### src/rtl/mmc1_serial_loader.sv
// MMC1 serial load front end: turns five one-bit CPU writes into one parallel register write.
// Define MMC1_RMW_FILTER_EN to reject writes in the cycle right after a write.
module mmc1_serial_loader #(
    parameter int unsigned SHIFT_LEN = 5,
    parameter int unsigned SEL_W     = 2
) (
    input  logic                 CPU_M2,
    input  logic                 nRESET,
    input  logic                 nCPU_ROMSEL,
    input  logic                 nCPU_RW,
    input  logic                 CPU_A14,
    input  logic                 CPU_A13,
    input  logic                 CPU_D0,
    input  logic                 CPU_D7,
    output logic                 REG_WE,
    output logic [SEL_W-1:0]     REG_SEL,
    output logic [SHIFT_LEN-1:0] REG_DATA,
    output logic                 CTRL_RESET,
    output logic [2:0]           LOAD_CNT,
    output logic                 BUSY
);

    typedef enum logic [0:0] {StIdle, StShift} state_e;

    localparam logic [2:0] LastCnt = 3'(SHIFT_LEN - 1);

    state_e                 state_q, state_d;
    logic [2:0]             cnt_q, cnt_d;
    // Holds only the first SHIFT_LEN-1 bits; the final bit comes straight from CPU_D0.
    logic [SHIFT_LEN-2:0]   shift_q, shift_d;
    logic                   reg_we_q, reg_we_d;
    logic [SEL_W-1:0]       reg_sel_q, reg_sel_d;
    logic [SHIFT_LEN-1:0]   reg_data_q, reg_data_d;
    logic                   ctrl_reset_q, ctrl_reset_d;

    logic hit;
    logic accept;

    assign hit = !nCPU_ROMSEL && !nCPU_RW;

`ifdef MMC1_RMW_FILTER_EN
    logic prev_hit_q;

    // Tracks every hit, accepted or not, so an RMW double write only counts once.
    always_ff @(negedge CPU_M2 or negedge nRESET) begin
        if (!nRESET) begin
            prev_hit_q <= 1'b0;
        end else begin
            prev_hit_q <= hit;
        end
    end

    assign accept = hit && !prev_hit_q;
`else
    assign accept = hit;
`endif

    always_comb begin
        state_d      = state_q;
        cnt_d        = cnt_q;
        shift_d      = shift_q;
        reg_we_d     = 1'b0;
        ctrl_reset_d = 1'b0;
        reg_sel_d    = reg_sel_q;
        reg_data_d   = reg_data_q;

        if (accept) begin
            if (CPU_D7) begin
                state_d      = StIdle;
                cnt_d        = 3'd0;
                shift_d      = '0;
                ctrl_reset_d = 1'b1;
            end else begin
                unique case (state_q)
                    StIdle: begin
                        shift_d = {CPU_D0, shift_q[SHIFT_LEN-2:1]};
                        cnt_d   = 3'd1;
                        state_d = StShift;
                    end
                    StShift: begin
                        if (cnt_q == LastCnt) begin
                            reg_data_d = {CPU_D0, shift_q};
                            reg_sel_d  = SEL_W'({CPU_A14, CPU_A13});
                            reg_we_d   = 1'b1;
                            shift_d    = '0;
                            cnt_d      = 3'd0;
                            state_d    = StIdle;
                        end else begin
                            shift_d = {CPU_D0, shift_q[SHIFT_LEN-2:1]};
                            cnt_d   = cnt_q + 3'd1;
                        end
                    end
                    default: begin
                        state_d = StIdle;
                        cnt_d   = 3'd0;
                        shift_d = '0;
                    end
                endcase
            end
        end
    end

    // Data is valid at the end of the CPU cycle, so everything updates on the M2 falling edge.
    always_ff @(negedge CPU_M2 or negedge nRESET) begin
        if (!nRESET) begin
            state_q      <= StIdle;
            cnt_q        <= 3'd0;
            shift_q      <= '0;
            reg_we_q     <= 1'b0;
            reg_sel_q    <= '0;
            reg_data_q   <= '0;
            ctrl_reset_q <= 1'b0;
        end else begin
            state_q      <= state_d;
            cnt_q        <= cnt_d;
            shift_q      <= shift_d;
            reg_we_q     <= reg_we_d;
            reg_sel_q    <= reg_sel_d;
            reg_data_q   <= reg_data_d;
            ctrl_reset_q <= ctrl_reset_d;
        end
    end

    assign REG_WE     = reg_we_q;
    assign REG_SEL    = reg_sel_q;
    assign REG_DATA   = reg_data_q;
    assign CTRL_RESET = ctrl_reset_q;
    assign LOAD_CNT   = cnt_q;
    assign BUSY       = (cnt_q != 3'd0);

endmodule
### config.mk
export PLATFORM = ihp-sg13g2
export DESIGN_NAME = mmc1_serial_loader
export DESIGN_NICKNAME = d
export VERILOG_FILES = /design/src/rtl/mmc1_serial_loader.sv
export SDC_FILE = /design/constraint.sdc
export NUM_CORES = 1
export LEC_CHECK = 0
export BUFFER_PORTS_ARGS = -buffer_cell sg13g2_buf_2
export CAP_MARGIN = 20
export CORE_AREA = 25 25 88 91
export DETAILED_ROUTE_END_ITERATION = 12
export DIE_AREA = 0 0 113 116
export GPL_TIMING_DRIVEN = 0
export PLACE_DENSITY = 0.57
export SETUP_SLACK_MARGIN = 0.4
export SYNTH_ARGS = -nofsm -noshare
export SYNTH_HDL_FRONTEND = slang
export SYNTH_SLANG_ARGS = --single-unit
export TNS_END_PERCENT = 5
### constraint.sdc
create_clock -name CPU_M2 -period 1.05 [get_ports CPU_M2]
set_clock_uncertainty 0.1 [all_clocks]
set_input_delay 0.21 -clock CPU_M2 [delete_from_list [all_inputs] [get_ports CPU_M2]]
set_output_delay 0.21 -clock CPU_M2 [all_outputs]
set_load 0.005 [all_outputs]
==> results.sh, run 1 <==
export IMPL_status="complete, but fails checks"
export IMPL_violations="setup timing"
export IMPL_dpl_hpwl_um=1860
export IMPL_worstHoldPathType="flop to flop"
export IMPL_grt_pass1_wl_um=4290
export IMPL_slew_viol_final=0
export IMPL_synth_cell_type_count=17
export IMPL_worstMarginPinSlew_ns=0.140
export IMPL_grt_pass1_vias=662
export IMPL_core_mm2=0.00401
export IMPL_gp_congestion=0.473
export IMPL_ant_nets=0
export IMPL_overflow=0
export IMPL_synth_comb_area_leader="simple AND/OR/NAND/NOR gates"
export IMPL_fillCellCount=240
export IMPL_setup_viol=30
export IMPL_start_kind="flop"
export IMPL_wirelength_um=2680
export IMPL_fin_nets=125
export IMPL_synth_simple_gate_area_frac=0.166
export IMPL_yosysWarnings=1
export IMPL_place_inst=89
export IMPL_stdcell_count=118
export IMPL_synth_compound_area_share=0.0739
export IMPL_ys_ff_latch=17
export IMPL_synthCells=66
export IMPL_rsz0062_at_grt="true"
export IMPL_row_count=17
export IMPL_cts_max_path_buffers=2
export IMPL_drv_fanout=0
export IMPL_critPathArrivalTime_ns=1.13
export IMPL_io_pins=21
export IMPL_antenna_found_initial=0
export IMPL_drc=0
export IMPL_grt_start_max_net_pins=9
export IMPL_synth_xor_area_frac=0
export IMPL_ys_seq_area_frac=0.628
export IMPL_finalWorstSetupSlack_ns=-0.391
export IMPL_cts_root_buf="buf_2"
export IMPL_required_ns=0.74
export IMPL_die_w_um=113
export IMPL_first_iter_violations=48
export IMPL_track_usage=0.0307
export IMPL_syn_to_final_growth_pct=46.4
export IMPL_max_slew_margin=0.944
export IMPL_synth_nets=74
export IMPL_vias=615
export IMPL_dpl_instance_area_mm2=0.00153
export IMPL_final_area_mm2=0.00194
export IMPL_cts_clk_slew_worst_paths_ns=0.03
export IMPL_cp_max_fo=3
export IMPL_p_leak_nw=142
export IMPL_nWellTaps=0
export IMPL_synth_mux_area_frac=0.0958
export IMPL_clock_latency_ns=0.22
export IMPL_viasPerCell=5.21
export IMPL_cts_num_sinks=17
export IMPL_p_per_area_mw_per_mm2=756
export IMPL_htreeDepth=2
export IMPL_netlist_area_mm2=0.00133
export IMPL_initial_utilization=0.331
export IMPL_antenna_cells=0
export IMPL_avgRoutedWirePerCell_um=22.7
export IMPL_worstSetupPathType="flop to output port"
export IMPL_portBuffers=20
export IMPL_syn_area_per_cell_um2=20.1
export IMPL_die_area_mm2=0.0131
export IMPL_finalHoldViolations=0
export IMPL_ir_drop_v=0.00368
export IMPL_die_h_um=116
export IMPL_max_cap_viol_count=0
export IMPL_drive_above_1_share=0.415
export IMPL_cp_end_kind="output port"
export IMPL_drtPass1Iterations=4
export IMPL_cts_made_buffers=5
export IMPL_cts_tree="done"
## layout by cell type (no fill, tap or decap), drive strengths merged
master  count
buf        35
inv        24
dfrbpq     17
nand2      11
mux2        7
o21ai       7
nand4       6
nor2        3
a21o        2
and2        1
or2         1
nor2b       1
a21oi       1
nand2b      1
nor3        1
## path summary, 6_finish.rpt
check | from | slack [ns] | cells after the start | end
max | LOAD_CNT[0] | -0.39 | 3 | BUSY
min | shift_q[0] | 0.19 | 2 | shift_q[0]
max reg2reg | LOAD_CNT[0] | 0.09 | 5 | REG_SEL[0]
min reg2reg | shift_q[0] | 0.19 | 2 | shift_q[0]
max in group asynchronous | nRESET | 0.10 | 3 | REG_SEL[0]
min in group asynchronous | nRESET | 0.57 | 1 | shift_q[0]
## cells by family (layout without fill, tap and decap cells)
| group | after synthesis | count (layout) |
|---|---|---|
| simple gates | 25 | 25 |
| flops | 17 | 17 |
| compound gates | 10 | 10 |
| mux | 7 | 7 |
| buf+inv | 7 | 59 |
## synthesized netlist by cell type
cell type / n / area (um2)
mux2_1: 7 / 127
nor2_1: 1 / 7.26
nor2_2: 2 / 21.8
o21ai_1: 7 / 63.5
or2_1: 1 / 9.07
nand2b_1: 1 / 9.07
buf_4: 1 / 14.5
a21oi_1: 1 / 9.07
dfrbpq_1: 17 / 833
nand4_1: 6 / 65.3
and2_1: 1 / 9.07
nand2_1: 11 / 79.8
a21o_1: 2 / 25.4
inv_1: 5 / 27.2
buf_1: 1 / 7.26
nor2b_1: 1 / 9.07
nor3_1: 1 / 9.07
## per-stage QoR
stage	hold WS (ns)	setup slack (ns)	setup TNS, ns	util	total power [mW]
after floorplan	0.162	-0.339	-4.93	-	1.05
after global placement	0.172	-0.500	-11.45	0.376	1.09
after detailed placement	0.184	-0.554	-15.42	0.381	1.10
after CTS	0.193	-0.394	-6.95	0.478	1.46
after global routing	0.209	-0.438	-7.69	0.484	1.55
final	0.195	-0.391	-6.89	0.484	1.47
## timing repair
action,CTS,global route
pin swaps,5,1
setup buffers,5,0
gates cloned,0,0
endpoints found under the hold margin,0,0
setup endpoints to repair,47,47
hold buffers,0,0
gates resized for setup,24,10
## state kept, by name, summed over array words and instances, names as in the netlist
| name | count |
|---|---|
| REG_DATA | 5 |
| shift_q | 4 |
| LOAD_CNT | 3 |
| REG_SEL | 2 |
| CTRL_RESET | 1 |
| REG_WE | 1 |
| state_q | 1 |
## power by group
part           internal, mW  total (mW)  switching (mW)
logic                0.0785       0.141          0.0625
registers             0.918       0.932          0.0137
clock network         0.154       0.395           0.242
## per-layer routing
metal / routed length (um) / up-vias / GRT usage
Metal5: 0 / - / 0
Metal4: 3 / 0 / 0
Metal3: 918 / 2 / 0.0372
Metal2: 1760 / 271 / 0.0911
Metal1: - / 342 / -
## area by class of cell
cell class / instances / area [um2] / share of cell area
clock buffers: 5 / 45.4 / 0.0234
multi-input cells: 42 / 474 / 0.244
clock inverters: 20 / 109 / 0.0561
inverters: 4 / 21.8 / 0.0112
flip-flops and latches: 17 / 847 / 0.436
repair buffers: 28 / 421 / 0.217
plain buffers: 2 / 23.6 / 0.0121
## critical path, stage by stage (launching register included)
cell      delay [ns]
dfrbpq_2        0.19
nor2_2          0.07
nand2b_1        0.06
buf_2           0.08
Power figures use the tool's default switching activity.
==> run 2, diff against run 1 <==
--- a/config.mk
+++ b/config.mk
@@ -5,13 +5,14 @@
 export SDC_FILE = /design/constraint.sdc
 export NUM_CORES = 1
 export LEC_CHECK = 0
+export ABC_AREA = 1
 export BUFFER_PORTS_ARGS = -buffer_cell sg13g2_buf_2
 export CAP_MARGIN = 20
 export CORE_AREA = 25 25 88 91
 export DETAILED_ROUTE_END_ITERATION = 12
 export DIE_AREA = 0 0 113 116
 export GPL_TIMING_DRIVEN = 0
-export PLACE_DENSITY = 0.57
+export PLACE_DENSITY = 0.58
 export SETUP_SLACK_MARGIN = 0.4
 export SYNTH_ARGS = -nofsm -noshare
 export SYNTH_HDL_FRONTEND = slang
==> results.sh, run 2 <==
export IMPL_max_cap_viol_count=0
export IMPL_cts_made_buffers=5
export IMPL_required_ns=0.74
export IMPL_yosysMostFrequentCell="nand2_1"
export IMPL_finalSetupTns_ns=-7.42
export IMPL_syn_to_final_growth_pct=49.8
export IMPL_dpl_hpwl_um=1930
export IMPL_finalWorstSetupSlack_ns=-0.402
export IMPL_rsz0062_at_grt="true"
export IMPL_vias=672
export IMPL_synth_compound_area_share=0.0472
export IMPL_synth_xor_area_frac=0.0108
export IMPL_grt_pass1_vias=701
export IMPL_first_iter_violations=40
export IMPL_synth_top_cell_by_area="dfrbpq_1"
export IMPL_drc=0
export IMPL_ir_drop_v=0.00595
export IMPL_synth_top_area_share=0.619
export IMPL_cts_max_path_buffers=2
export IMPL_metal3_length_um=1360
export IMPL_grt_start_max_net_pins=9
export IMPL_yosysWarnings=1
export IMPL_pre_cts_slack_ns=-0.655
export IMPL_syn_area_per_cell_um2=16.4
export IMPL_synth_simple_gate_area_frac=0.269
export IMPL_avgRoutedWirePerCell_um=20.4
export IMPL_largest_reg_flops=5
export IMPL_fillCellCount=260
export IMPL_nWellTaps=0
export IMPL_clock_latency_ns=0.22
export IMPL_violations="setup timing"
export IMPL_metal2_length_um=1560
export IMPL_cts_tree="done"
export IMPL_start_kind="flop"
export IMPL_cts_clk_slew_worst_paths_ns=0.03
export IMPL_synthTopCellsByCount="28 x nand2_1, 17 x dfrbpq_1, 10 x inv_1, 8 x nand3_1, 6 x o21ai_1"
export IMPL_slew_viol_final=0
export IMPL_p_leak_nw=134
export IMPL_synth_cell_type_count=14
export IMPL_gp_congestion=0.491
export IMPL_overflow=0
export IMPL_synthCells=82
export IMPL_ys_flop_type="dfrbpq_1"
export IMPL_io_pins=21
export IMPL_die_w_um=113
export IMPL_core_mm2=0.00401
export IMPL_max_slew_margin=0.950
export IMPL_status="complete, but fails checks"
export IMPL_htreeDepth=2
export IMPL_drv_fanout=0
export IMPL_initial_utilization=0.335
export IMPL_portBuffers=20
export IMPL_critPathArrivalTime_ns=1.14
export IMPL_grt_pass1_wl_um=4470
export IMPL_finalHoldViolations=0
export IMPL_cts_num_sinks=17
export IMPL_viasPerCell=4.67
export IMPL_fin_nets=151
export IMPL_route_metal4_wl_um=19
export IMPL_p_per_area_mw_per_mm2=725
export IMPL_layout_common_cells="28 x inv_1, 28 x buf_2, 26 x nand2_1"
export IMPL_drtPass1Iterations=4
export IMPL_wirelength_um=2930
export IMPL_ant_nets=0
export IMPL_synth_comb_area_leader="simple AND/OR/NAND/NOR gates"
export IMPL_hold_buffers=0
export IMPL_worstHoldPathType="flop to flop"
export IMPL_cp_end_kind="output port"
export IMPL_ys_ff_latch=17
export IMPL_final_util=0.502
export IMPL_worstSetupPathType="flop to output port"
export IMPL_cp_max_fo=2
export IMPL_die_area_mm2=0.0131
export IMPL_synth_mux_area_frac=0
export IMPL_cts_root_buf="buf_2"
export IMPL_antenna_found_initial=0
export IMPL_setup_viol=30
export IMPL_synth_nets=90
export IMPL_hold_slack_ns=0.188
export IMPL_ys_seq_area_frac=0.619
export IMPL_antenna_cells=0
export IMPL_die_h_um=116
export IMPL_worstMarginPinSlew_ns=0.126
export IMPL_synth_area_top_cells="dfrbpq_1 62%, nand2_1 15%, nand3_1 5.4%"
export IMPL_row_count=17
export IMPL_netlist_area_mm2=0.00134
export IMPL_drive_above_1_share=0.340
export IMPL_track_usage=0.0320
-- run 2: cell types whose count changed after synthesis, moves of 2 or more --
cell     before  now
a21o_1        2    0
inv_1         5   10
mux2_1        7    0
nand2_1      11   28
nand2_2       0    2
nand3_1       0    8
nand4_1       6    0
-- run 2: final cells by class --
class	count	area, um2	area share
flip-flops and latches	17	840	0.417
repair buffers	38	494	0.245
multi-input cells	53	457	0.227
clock inverters	20	109	0.0541
inverters	11	68.9	0.0342
clock buffers	5	45.4	0.0225
-- run 2: routing by layer --
| layer | part of all wire | vias up | track usage |
|---|---|---|---|
| Metal5 | 0 | - | 0 |
| Metal4 | 0.0065 | 0 | 0 |
| Metal3 | 0.46 | 4 | 0.0524 |
| Metal2 | 0.53 | 277 | 0.0781 |
| Metal1 | - | 391 | - |
-- run 2: final timing paths --
| kind | startpoint | endpoint | slack (ns) | depth (start not counted) |
|---|---|---|---|---|
| setup / recovery | LOAD_CNT[1] | BUSY | -0.40 | 3 |
| setup reg to reg | LOAD_CNT[1] | REG_SEL[1] | 0.04 | 7 |
| min in group asynchronous | nRESET | shift_q[0] | 0.56 | 1 |
| max in group asynchronous | nRESET | REG_SEL[1] | 0.11 | 3 |
| hold reg to reg | REG_SEL[1] | REG_SEL[1] | 0.19 | 2 |
| hold / removal | REG_SEL[1] | REG_SEL[1] | 0.19 | 2 |
-- run 2: cell families after synthesis --
group,Yosys count
flip-flops,17
AND/OR/NAND/NOR,45
AO/OA/AOI/OAI,7
buffers and inverters,12
XOR/XNOR,1
-- run 2: per-stage QoR --
step	std cells	total power [mW]	area [um2]
after CTS	143	1.45	1970
final	144	1.46	2010
after global routing	144	1.55	2010
after floorplan	82	1.04	1340
after global placement	102	1.08	1530
after detailed placement	106	1.09	1550
-- run 2: repair_timing --
| action | CTS | global route |
|---|---|---|
| setup endpoints to repair | 47 | 47 |
| pin swaps | 5 | 2 |
| gates resized for setup | 23 | 5 |
| setup buffers | 13 | 1 |
-- run 2: worst max-delay path: stages, from the launching register on --
cell and delay, ns:
dfrbpq_2 0.19, nor2_2 0.08, nand2_2 0.05, buf_2 0.08
-- run 2: power by group --
part	switching [mW]	internal, mW	total (mW)
Combinational	0.0617	0.0772	0.139
Sequential	0.0133	0.915	0.928
Clock	0.239	0.153	0.392
Total	0.314	1.15	1.46
==> run 3, diff against run 2 <==
--- a/config.mk
+++ b/config.mk
@@ -6,13 +6,13 @@
 export NUM_CORES = 1
 export LEC_CHECK = 0
 export ABC_AREA = 1
-export BUFFER_PORTS_ARGS = -buffer_cell sg13g2_buf_2
 export CAP_MARGIN = 20
 export CORE_AREA = 25 25 88 91
 export DETAILED_ROUTE_END_ITERATION = 12
 export DIE_AREA = 0 0 113 116
+export DONT_BUFFER_PORTS = 1
 export GPL_TIMING_DRIVEN = 0
-export PLACE_DENSITY = 0.58
+export PLACE_DENSITY = 0.51
 export SETUP_SLACK_MARGIN = 0.4
 export SYNTH_ARGS = -nofsm -noshare
 export SYNTH_HDL_FRONTEND = slang
==> results.sh, run 3 (synthesis results as in run 2) <==
export IMPL_overflow=0
export IMPL_fin_nets=131
export IMPL_reg2reg_depth=7
export IMPL_worstSetupPathType="flop to output port"
export IMPL_clock_latency_ns=0.22
export IMPL_first_iter_violations=27
export IMPL_worstMarginPinSlew_ns=0.114
export IMPL_ir_drop_v=0.00801
export IMPL_cts_clk_slew_worst_paths_ns=0.03
export IMPL_portBuffers=0
export IMPL_rsz0062_at_grt="true"
export IMPL_path_cells="nor2_2 > nand2_2"
export IMPL_final_common_cell="inv_1"
export IMPL_row_count=17
export IMPL_cp_startpoint="LOAD_CNT[0]"
export IMPL_start_kind="flop"
export IMPL_die_h_um=116
export IMPL_cpPeakStageDelay_ns=0.22
export IMPL_track_usage=0.0320
export IMPL_violations="setup timing"
export IMPL_whs_path_depth=2
export IMPL_initial_utilization=0.335
export IMPL_htreeDepth=2
export IMPL_drv_fanout=0
export IMPL_grt_pass1_wl_um=4300
export IMPL_nWellTaps=0
export IMPL_drive_above_1_share=0.266
export IMPL_viasPerCell=5.07
export IMPL_syn_to_final_growth_pct=27.8
export IMPL_cp_end_kind="output port"
export IMPL_finalHoldViolations=0
export IMPL_io_pins=21
export IMPL_ant_nets=0
export IMPL_critPathArrivalTime_ns=1.12
export IMPL_worstHoldPathType="flop to flop"
export IMPL_min_to="REG_DATA[1]"
export IMPL_pre_cts_slack_ns=-0.758
export IMPL_largest_reg_flops=5
export IMPL_total_power_mw=1.40
export IMPL_slowest_stage="dfrbpq_2"
export IMPL_die_w_um=113
export IMPL_wirelength_um=2820
export IMPL_finalWorstSetupSlack_ns=-0.381
export IMPL_r2r_end="REG_DATA[4]"
export IMPL_cts_num_sinks=17
export IMPL_drc=0
export IMPL_rrSetupSlack_ns=-0.03
export IMPL_drtPass1Iterations=4
export IMPL_vias=629
export IMPL_dpl_hpwl_um=1810
export IMPL_grt_pass1_vias=647
export IMPL_hold_slack_ns=0.197
export IMPL_die_area_mm2=0.0131
export IMPL_p_per_area_mw_per_mm2=816
export IMPL_setup_viol=29
export IMPL_place_inst=84
export IMPL_fillCellCount=273
export IMPL_layout_common_cells="29 x inv_1, 27 x nand2_1, 11 x dfrbpq_2, 11 x buf_1, 9 x buf_2"
export IMPL_cts_made_buffers=5
export IMPL_p_leak_nw=146
export IMPL_avgRoutedWirePerCell_um=22.8
export IMPL_hold_buffers=0
export IMPL_max_cap_viol_count=0
export IMPL_cp_max_fo=6
export IMPL_antenna_found_initial=0
export IMPL_antenna_cells=0
export IMPL_gp_congestion=0.472
export IMPL_r2r_start="LOAD_CNT[0]"
export IMPL_max_slew_margin=0.954
export IMPL_stdcell_count=124
export IMPL_hp_start="REG_DATA[1]"
export IMPL_core_mm2=0.00401
export IMPL_required_ns=0.74
export IMPL_cts_max_path_buffers=2
export IMPL_grt_start_max_net_pins=18
export IMPL_status="complete, but fails checks"
export IMPL_cts_tree="done"
export IMPL_slew_viol_final=0
export IMPL_cts_root_buf="buf_2"
-- run 3: cell type report --
class / count / area [um2] / share of cell area
clock buffer: 5 / 45.4 / 0.0264
clock inverter: 20 / 109 / 0.0634
inverter: 11 / 67.1 / 0.0391
multi-input combinational: 53 / 457 / 0.266
sequential: 17 / 853 / 0.496
timing repair buffer: 18 / 187 / 0.109
-- run 3: where the power goes --
| group | switching, mW | internal (mW) |
|---|---|---|
| registers | 0.0203 | 0.917 |
| logic | 0.0383 | 0.0374 |
| clock network | 0.236 | 0.153 |
| total | 0.294 | 1.11 |
-- run 3: per-layer routing --
metal / routed length (um) / GRT usage
Metal2: 1770 / 0.0935
Metal5: 0 / 0
Metal4: 66 / 0
Metal3: 989 / 0.0400
-- run 3: how the worst max path moves through the flow --
| stage | endpoint | slack, ns | depth (start not counted) |
|---|---|---|---|
| after global routing | BUSY | -0.45 | 2 |
| after global placement | REG_DATA[4] | -0.57 | 6 |
| after detailed placement | REG_DATA[4] | -0.76 | 8 |
| after floorplan | REG_DATA[0] | -0.40 | 6 |
| after CTS | BUSY | -0.37 | 2 |
| final | BUSY | -0.38 | 2 |
-- run 3: critical path: cells and delay by family, from the launching register on --
family / cells / cell delay (ns)
flip-flops: 1 / 0.22
AND/OR/NAND/NOR: 2 / 0.16
-- run 3: stage by stage --
step	util	cell area (um2)	TNS, ns
floorplan	-	1340	-6.10
global placement	0.335	1340	-8.66
detailed placement	0.339	1360	-11.36
CTS	0.420	1690	-6.67
global route	0.429	1720	-7.96
finish	0.429	1720	-6.80
-- run 3: what timing repair did --
item	CTS	global route
endpoints found under the setup margin	47	47
gates resized for setup	22	5
pin swaps	6	4
endpoints found under the hold margin	0	0
setup buffers	14	2
